$ cat src/rtl/packet_buffer_arbiter.sv
// packet_buffer_arbiter: shares the single packet buffer RAM port between video pixel reads and Ethernet accesses.
//   clk, reset                    : system clock, asynchronous active-high reset
//   vid_req/vid_addr              : video read request (no handshake, denied requests are lost)
//   vid_ready/vid_val/vid_drop    : video read response, data and denial pulse
//   eth_req/eth_we/eth_addr/eth_wdata : Ethernet access, held until eth_grant
//   eth_grant/eth_rvalid/eth_rdata: Ethernet acceptance and read response
//   ram_en/ram_we/ram_addr/ram_wdata/ram_rdata : RAM port
module packet_buffer_arbiter #(
   parameter int RAM_SIZE    = 1024,
   parameter int DATA_LEN    = 12,
   parameter int RAM_LATENCY = 2,
   parameter int MAX_STARVE  = 16,
   localparam int AW = $clog2(RAM_SIZE),
   localparam int SW = $clog2(MAX_STARVE + 1)
) (
   input  logic                clk,
   input  logic                reset,
   input  logic                vid_req,
   input  logic [AW-1:0]       vid_addr,
   output logic                vid_ready,
   output logic [DATA_LEN-1:0] vid_val,
   output logic                vid_drop,
   input  logic                eth_req,
   input  logic                eth_we,
   input  logic [AW-1:0]       eth_addr,
   input  logic [DATA_LEN-1:0] eth_wdata,
   output logic                eth_grant,
   output logic                eth_rvalid,
   output logic [DATA_LEN-1:0] eth_rdata,
   output logic                ram_en,
   output logic                ram_we,
   output logic [AW-1:0]       ram_addr,
   output logic [DATA_LEN-1:0] ram_wdata,
   input  logic [DATA_LEN-1:0] ram_rdata
);
   logic [SW-1:0]          r_starve;
   logic [RAM_LATENCY-1:0] r_valid;
   logic [RAM_LATENCY-1:0] r_owner;
   logic                   w_force;
   logic                   w_vid_take;
   logic                   w_rd;
   // Every issue-side output is gated by reset so the RAM sees nothing while reset is held.
   always_comb begin
      w_force    = !reset && eth_req && (r_starve == SW'(MAX_STARVE));
      eth_grant  = !reset && eth_req && (!vid_req || w_force);
      w_vid_take = !reset && vid_req && !w_force;
      vid_drop   = !reset && vid_req && w_force;
      ram_en     = w_vid_take || eth_grant;
      ram_we     = eth_grant && eth_we;
      ram_addr   = reset ? '0 : (w_vid_take ? vid_addr : eth_addr);
      ram_wdata  = reset ? '0 : eth_wdata;
      w_rd       = w_vid_take || (eth_grant && !eth_we);
      vid_ready  = r_valid[RAM_LATENCY-1] && !r_owner[RAM_LATENCY-1];
      eth_rvalid = r_valid[RAM_LATENCY-1] && r_owner[RAM_LATENCY-1];
      vid_val    = vid_ready ? ram_rdata : '0;
      eth_rdata  = eth_rvalid ? ram_rdata : '0;
   end
   always_ff @(posedge clk or posedge reset) begin
      if (reset)
         r_starve <= '0;
      else if (eth_grant || !eth_req)
         r_starve <= '0;
      else if (r_starve != SW'(MAX_STARVE))
         r_starve <= r_starve + 1'b1;
   end
   // Owner bit: 1 = Ethernet, 0 = video; meaningful only alongside its valid bit.
   always_ff @(posedge clk or posedge reset) begin
      if (reset) begin
         r_valid <= '0;
         r_owner <= '0;
      end else begin
         r_valid[0] <= w_rd;
         r_owner[0] <= !w_vid_take;
         for (int k = 1; k < RAM_LATENCY; k++) begin
            r_valid[k] <= r_valid[k-1];
            r_owner[k] <= r_owner[k-1];
         end
      end
   end
endmodule

$ cat config.mk
export PLATFORM = asap7
export DESIGN_NAME = packet_buffer_arbiter
export DESIGN_NICKNAME = d
export VERILOG_FILES = /design/src/rtl/packet_buffer_arbiter.sv
export SDC_FILE = /design/constraint.sdc
export NUM_CORES = 1
export LEC_CHECK = 0
export ABC_CLOCK_PERIOD_IN_PS = 310
export BUFFER_PORTS_ARGS = -buffer_cell BUFx2_ASAP7_75t_R
export CAP_MARGIN = 5
export CORE_MARGIN = 1.2
export CORE_UTILIZATION = 42
export CORNER = TC
export DETAILED_ROUTE_END_ITERATION = 10
export PLACE_DENSITY = 0.87
export SETUP_SLACK_MARGIN = 50.0
export SLEW_MARGIN = 40
export SYNTH_ARGS = -nofsm -noshare
export SYNTH_HDL_FRONTEND = slang
export SYNTH_SLANG_ARGS = --single-unit
$ cat constraint.sdc
# times in ps, capacitances in fF
create_clock -name clk -period 310 [get_ports clk]
set_input_delay 31 -clock clk [delete_from_list [all_inputs] [get_ports clk]]
set_output_delay 31 -clock clk [all_outputs]
set_load 0.5 [all_outputs]
==> results.yml, run 1 <==
run_status:
  outcome: "completed"
sta:
  finalHoldViolCount: 0
  timing.setup.tns_ps: 0
  fmax_mhz: 3540
  rsz0062_at_grt: "yes"
  period_share_pct: 91.1
  clock_skew_ps: 2.17
  setup_slack_ps: 27.7
  setup_viol: 0
  tightest_slew_ps: 96.3
  slew_headroom_pct: 69.9
  maxSlewViolCount: 0
  finalCriticalPeriod_ps: 282
clock_network:
  hold_buffers: 0
  cts.clk_slew.worst_paths_ps: 17
  cts.htree.levels: 1
  numCtsBuffers: 3
  cts_sinks: 9
  ctsLongestPathBuffers: 2
  cts_tree: "built"
  cts-root-buf: "BUFx2"
  clk_latency_ps: 38
floorplan:
  start_util_pct: 45.5
  die-area_um2: 66.5
  core-area_um2: 30.6
  fp.dieH_um: 8.16
  io_pins: 101
  die_x_um: 8.16
  row_count: 20
grt:
  grt_pass1_vias: 1650
  grt_pass1_wl_um: 746
  grt_remaining_overflow: 0
  grt.total_usage_pct: 8.49
  grt_max_degree: 25
worst_setup_path:
  required_ps: 279
  crit_path_end_kind: "output pin"
  crit_fanout: 6
  critPathLaunchType: "flip-flop"
  path_class: "flip-flop to output pin"
  worstPathArrival_ps: 251
power_and_ir_drop:
  total_power_mw: 0.102
  power_leakage_nw: 21.5
  p_per_area_nw_per_um2: 4420
  ir_drop_v: 0.00377
synthesis:
  seq_area_frac_synth_pct: 24.5
  synth_area_um2: 13.9
  syn_area_per_cell_um2: 0.111
  synthDistinctLibCells: 21
  synthTopCellsByArea: "DFFASRHQNx1 25%, AND2x2 16%, OA21x2 15%"
  ys_seq_elements: 9
  synthCells: 125
  yosysTopAreaCellShare_pct: 24.5
  ys.warnings.count: 1
  synth_top_cell_by_area: "DFFASRHQNx1"
drt:
  viasPerCell: 5.84
  remaining_drc_errors: 0
  drtAntennaViolNets: 0
  first_iter_violations: 4
  drtPass1Iterations: 2
  dr_total_vias: 1594
  post_drt_wl_per_cell_um: 1.71
  wl_um: 467
place:
  gp_congestion: 0.488
  placedCellCount: 262
  placed_area_um2: 21.8
  portBuffers: 100
  dp_worst_setup_slack_ps: 34.2
  dp_hpwl_um: 379
final_layout:
  area_growth_pct: 65.1
  antennaDiodeCount: 0
  drive_gt1_share_pct: 71.7
  fillers: 189
  instances_no_fill: 273
  finalNetCount: 283
  fin_area_um2: 23.0
  final_common_cell: "BUFx2"
  mostFrequentLayoutCells: "92 x BUFx2, 26 x AND2x2, 24 x AND3x1"
job:
  cap_violations: 0
min_path:
  hp-class: "primary input to flip-flop"
per-layer routing:
metal	up-vias	wire [um]	part of all wire (%)	global-route usage, %
M7	-	0	0	0
M6	0	0	0	0
M3	146	203	43	16.2
M4	55	68	15	5.43
M5	0	46	9.9	4.62
M2	762	147	31	15.6
M1	631	-	-	-
final timing paths:
check | start | endpoint | slack [ps] | cells past startpoint
max | r_starve[1] | ram_addr[9] | 28 | 5
min | eth_we | r_valid[0] | 2 | 2
max reg2reg | r_starve[1] | r_starve[2] | 83 | 5
min reg2reg | r_owner[0] | r_owner[1] | 44 | 1
max in group asynchronous | reset | r_owner[0] | 269 | 2
min in group asynchronous | reset | r_starve[4] | 16 | 2
repair_timing:
action | in CTS | in global routing
gates cloned | 2 | 0
setup buffers | 5 | 0
pin swaps | 4 | 6
gates resized for setup | 14 | 3
endpoints found under the setup margin | 13 | 12
logic make-up (layout without fill, tap and decap cells):
family	after synthesis	in the layout	synth area share, %
xor gates and xnor gates	3	3	3.46
DFF	9	9	24.5
buffers and inverters	22	120	11.1
AOI/OAI and AO/OA	25	25	18.5
and+or+nand+nor	65	67	42.1
other	1	9	0.314
critical path: stages (launching register included):
cell         delay (ps)
DFFASRHQNx1          69
AND3x1               35
AND4x2               45
OA21x2               26
OA21x2               21
BUFx3                16
Yosys cell counts, drive strengths merged:
master / number
AND2: 26
AND3: 24
AND4: 6
AO21: 1
AOI21: 1
BUF: 13
DFFASRHQN: 9
INV: 9
NAND2: 1
NAND3: 1
NOR2: 2
OA21: 21
OAI21: 2
OR2: 1
OR3: 3
OR4: 1
TIEHI: 1
XNOR2: 1
XOR2: 2
state kept, by name, indices dropped and copies added (netlist names):
name	flops
r_owner	2
r_starve	5
r_valid	2
area by class of cell:
type	count	area, um2	area share [%]
Tap cell	40	1.17	5.07
Tie cell	9	0.394	1.71
Inverter	9	0.408	1.78
Timing Repair Buffer	107	8.14	35.4
Clock buffer	4	0.292	1.27
Multi-Input combinational cell	95	9.19	39.9
Sequential cell	9	3.41	14.8
power breakdown:
group	leakage, nW	switching (mW)	internal (mW)
logic	19.8	0.0199	0.0307
clock network	0.273	0.0112	0.0130
registers	1.47	0.00119	0.0256
total	21.5	0.0324	0.0693
through the flow:
| stage | hold slack, ps | utilization (%) |
|---|---|---|
| after CTS | 1.62 | 75.0 |
| after detailed placement | 45.4 | 71.2 |
| final | 2.12 | 75.1 |
| after global placement | 45.5 | 71.2 |
| after global routing | 0.615 | 75.1 |
| after floorplan | 27.3 | - |
(Power assumes the default switching activity.)
==> run 2, diff against run 1 <==
Settings changed: SETUP_SLACK_MARGIN 50.0 to unset.
==> run 2 against run 1 <==
Effect of this change: via count is 5.8% lower; final cell count shrank 2.2%; final area fell by 3.4%; clock skew rose by 0.21 ps; clock-buffer cell count stayed put; first-iteration DRC count rose by 50%; critical endpoint is now ram_addr[4].
==> results.yml, run 2 (synthesis results as in run 1) <==
grt:
  grt_pass1_wl_um: 707
  grt_max_degree: 25
  grt_pass1_vias: 1558
  grt_remaining_overflow: 0
  grt.total_usage_pct: 8.02
power_and_ir_drop:
  power_leakage_nw: 19.9
  ir_drop_v: 0.00367
  total_power_mw: 0.0994
  p_per_area_nw_per_um2: 4470
clock_network:
  cts.clk_slew.worst_paths_ps: 17
  clk_latency_ps: 38
  hold_buffers: 0
  cts.htree.levels: 1
  cts_sinks: 9
  ctsLongestPathBuffers: 2
  numCtsBuffers: 3
  cts-root-buf: "BUFx2"
  cts_tree: "built"
sta:
  setup_slack_ps: 11.2
  period_share_pct: 96.4
  fmax_mhz: 3350
  finalHoldViolCount: 0
  setup_viol: 0
  rsz0062_at_grt: "no"
  slew_headroom_pct: 70.3
  maxSlewViolCount: 0
  tightest_slew_ps: 95.1
  timing.setup.tns_ps: 0
  clock_skew_ps: 2.38
  finalCriticalPeriod_ps: 299
worst_setup_path:
  crit_family: "simple AND/OR/NAND/NOR gates"
  path_buf_inv: 1
  path_class: "flip-flop to output pin"
  cp_slowest_stage_delay_ps: 76
  cp_slowest_cell: "DFFASRHQNx1"
  crit_path_end_kind: "output pin"
  required_ps: 279
  crit_fanout: 11
  critPathLaunchType: "flip-flop"
  worstPathArrival_ps: 268
  path_cells: "AND3x1 -> AND4x2 -> OA21x2 -> OA21x2 -> BUFx2"
  crit_top_cell: "OA21x2"
final_layout:
  area_growth_pct: 59.6
  drive_gt1_share_pct: 70.5
  mostFrequentLayoutCells: "104 x BUFx2, 26 x AND2x2, 24 x AND3x1"
  finalNetCount: 277
  largest-register: "r_starve"
  final_common_cell: "BUFx2"
  reg_top3: "r_starve (5), r_owner (2), r_valid (2)"
  antennaDiodeCount: 0
  largest_reg_flops: 5
  fin_area_um2: 22.2
floorplan:
  die-area_um2: 66.5
  io_pins: 101
  start_util_pct: 45.5
  fp.dieH_um: 8.16
  die_x_um: 8.16
  row_count: 20
  core-area_um2: 30.6
place:
  portBuffers: 100
  dp_worst_setup_slack_ps: 34.2
  gp_congestion: 0.488
  dp_hpwl_um: 379
  placed_area_um2: 21.8
job:
  cap_violations: 0
drt:
  drtPass1Iterations: 2
  first_iter_violations: 6
  dr_total_vias: 1501
  viasPerCell: 5.62
  post_drt_wl_per_cell_um: 1.61
  drtAntennaViolNets: 0
  wl_um: 431
  remaining_drc_errors: 0
min_path:
  hp-class: "primary input to flip-flop"
run_status:
  outcome: "completed"
==> run 2: power breakdown <==
group | switching [mW] | internal, mW
sequential | 0.00148 | 0.0256
combinational | 0.0187 | 0.0294
clock | 0.0113 | 0.0130
==> run 2: stage by stage <==
stage / hold WS, ps / instances / utilization [%]
2_1_floorplan: 27.3 / 133 / -
3_3_place_gp: 45.5 / 262 / 71.2
3_5_place_dp: 45.4 / 262 / 71.2
4_1_cts: 1.62 / 267 / 72.5
5_1_grt: 1.20 / 267 / 72.6
6_report: 2.46 / 267 / 72.6
==> run 2: timing repair <==
action,4_1_cts,5_1_grt
setup buffers,1,0
resized for setup,1,1
setup endpoints to repair,10,10
==> run 2: worst paths after layout <==
kind,start,endpoint,slack [ps],cells after the start
worst max-delay path,r_starve[3],ram_addr[4],11,5
worst min-delay path,eth_we,r_valid[0],2,2
worst max register to register,r_starve[1],r_starve[2],80,4
worst min register to register,r_owner[0],r_owner[1],44,1
max in group asynchronous,reset,r_owner[0],269,2
min in group asynchronous,reset,r_starve[4],16,2
==> run 2: layer usage <==
metal  GRT usage [%]  vias up  wire length, um
M1                 -      613                -
M2              15.4      700              140
M3              14.6      131              181
M4              5.13       57               61
M5              4.68        0               47
M6                 0        0                0
M7                 0        -                0
==> run 2: area by class of cell <==
type,instances,area (um2)
Timing Repair Buffer,103,7.61
Fill cell,187,8.40
Clock buffer,4,0.292
Multi-Input combinational cell,93,8.95
Inverter,9,0.394
Sequential cell,9,3.41
Tie cell,9,0.394
Tap cell,40,1.17
==> run 3, diff against run 2 <==
Settings changed: BUFFER_PORTS_ARGS -buffer_cell BUFx2_ASAP7_75t_R to unset, CORE_UTILIZATION 42 to 60, DONT_BUFFER_PORTS set to 1, PLACE_DENSITY 0.87 to 0.78.
==> run 3 against run 2 <==
Effect of this change: critical endpoint is now ram_addr[6]; first-iteration DRC count grew to 3.8 times the previous value; global-route usage is 0.054 points higher; maximum frequency is 0.91% higher; core utilization is 3.4 points lower; hold slack better by 6.6 ps; sequential cell count stayed put; clock power is 3% higher; clock-buffer cell count stayed put; final area is 32% lower.
==> results.yml, run 3 (synthesis results as in run 1) <==
run_status:
  outcome: "completed"
final_layout:
  drive_gt1_share_pct: 47.7
  antennaDiodeCount: 0
  final_common_cell: "AND2x2"
  finalNetCount: 182
  largest_reg_flops: 5
  reg_top3: "r_starve (5), r_owner (2), r_valid (2)"
  area_growth_pct: 8.38
  mostFrequentLayoutCells: "26 x AND2x2, 24 x AND3x1, 21 x OA21x2"
  seq_area_um2: 3.41
  largest-register: "r_starve"
  fillers: 144
  multi_input_area_um2: 8.92
  instances_no_fill: 166
worst_setup_path:
  r2r_slack_ps: 64
  worstPathArrival_ps: 265
  crit_path_end_kind: "output pin"
  path_class: "flip-flop to output pin"
  required_ps: 279
  reg2regPathDepth: 5
  critPathLaunchType: "flip-flop"
  crit_fanout: 11
drt:
  post_drt_wl_per_cell_um: 2.19
  dr_total_vias: 1143
  remaining_drc_errors: 0
  viasPerCell: 6.89
  drtPass1Iterations: 2
  first_iter_violations: 23
  drtAntennaViolNets: 0
  wl_um: 363
power_and_ir_drop:
  total_power_mw: 0.0799
  ir_drop_v: 0.00233
  p_per_area_nw_per_um2: 5290
  power_leakage_nw: 11.6
grt:
  grt_remaining_overflow: 0
  grt.total_usage_pct: 8.07
  grt_pass1_wl_um: 534
  grt_max_degree: 25
  grt_pass1_vias: 1098
clock_network:
  cts_tree: "built"
  numCtsBuffers: 3
  cts.htree.levels: 1
  ctsLongestPathBuffers: 2
  clk_latency_ps: 39
  cts_sinks: 9
  cts.clk_slew.worst_paths_ps: 19
  cts-root-buf: "BUFx2"
sta:
  whs_ps: 9.07
  tightest_slew_ps: 96.6
  period_share_pct: 95.5
  timing.setup.tns_ps: 0
  finalCriticalPeriod_ps: 296
  finalHoldViolCount: 0
  clock_skew_ps: 3.02
  slew_headroom_pct: 69.8
  maxSlewViolCount: 0
  setup_viol: 0
  rsz0062_at_grt: "no"
  fmax_mhz: 3380
place:
  dp_hpwl_um: 306
  portBuffers: 0
  placedCellCount: 155
  gp_congestion: 0.527
job:
  cap_violations: 0
floorplan:
  fp.dieH_um: 7.22
  die_x_um: 7.22
  core-area_um2: 21.8
  die-area_um2: 52.1
  io_pins: 101
  start_util_pct: 63.8
  row_count: 17
min_path:
  hp-class: "primary input to flip-flop"
  min_path_cells: 2
==> run 3: changes by cell type in the layout (fill, tap and decap cells not counted), sizes merged <==
cell | previous run | this run
BUF | 107 | 12
==> run 3: worst paths after layout <==
check | from | to
hold reg to reg | r_owner[0] | r_owner[1]
hold / removal | reset | r_starve[4]
max in group asynchronous | reset | r_valid[1]
setup / recovery | r_starve[3] | ram_addr[6]
setup reg to reg | r_starve[3] | r_valid[0]
min in group asynchronous | reset | r_starve[0]
==> run 3: cell type report <==
cell class / instances / area share (%)
multi-input cells: 93 / 59.1
flip-flops and latches: 9 / 22.6
well taps: 34 / 6.57
repair buffers: 8 / 4.54
inverters: 9 / 2.61
tie cells: 9 / 2.61
clock buffers: 4 / 1.93
==> run 3: power by group <==
| group | switching, mW | total (mW) | internal, mW |
|---|---|---|---|
| Clock | 0.0120 | 0.0250 | 0.0130 |
| Sequential | 0.00188 | 0.0274 | 0.0255 |
| Combinational | 0.0120 | 0.0274 | 0.0154 |
==> run 3: per-stage QoR <==
stage / worst slack, ps / instance area, um2 / util [%]
after floorplan: 80.1 / 14.3 / -
after global placement: 56.4 / 14.3 / 65.4
after detailed placement: 53.7 / 14.3 / 65.4
after CTS: 7.42 / 14.8 / 67.7
after global routing: 3.26 / 15.1 / 69.2
final: 13.9 / 15.1 / 69.2
==> run 3: worst max-delay path, cell delays in order, from the launching register on <==
cell and delay [ps]:
DFFASRHQNx1 76, AND3x1 32, AND4x1 60, OA21x2 35
OA21x2 21
==> run 3: repair_timing <==
item	CTS	global route
resized for setup	0	0
endpoints found under the hold margin	15	1
endpoints found under the setup margin	0	10
hold buffers	3	2
setup buffers	0	2
==> run 3: per-layer routing <==
metal  vias to the layer above  track usage [%]  routed length [um]
M1                         423                -                   -
M4                          50             6.31                  71
M7                           -                0                   0
M6                           0                0                   0
M5                           0             7.15                  48
M2                         542             13.9                  95
M3                         128             13.4                 147
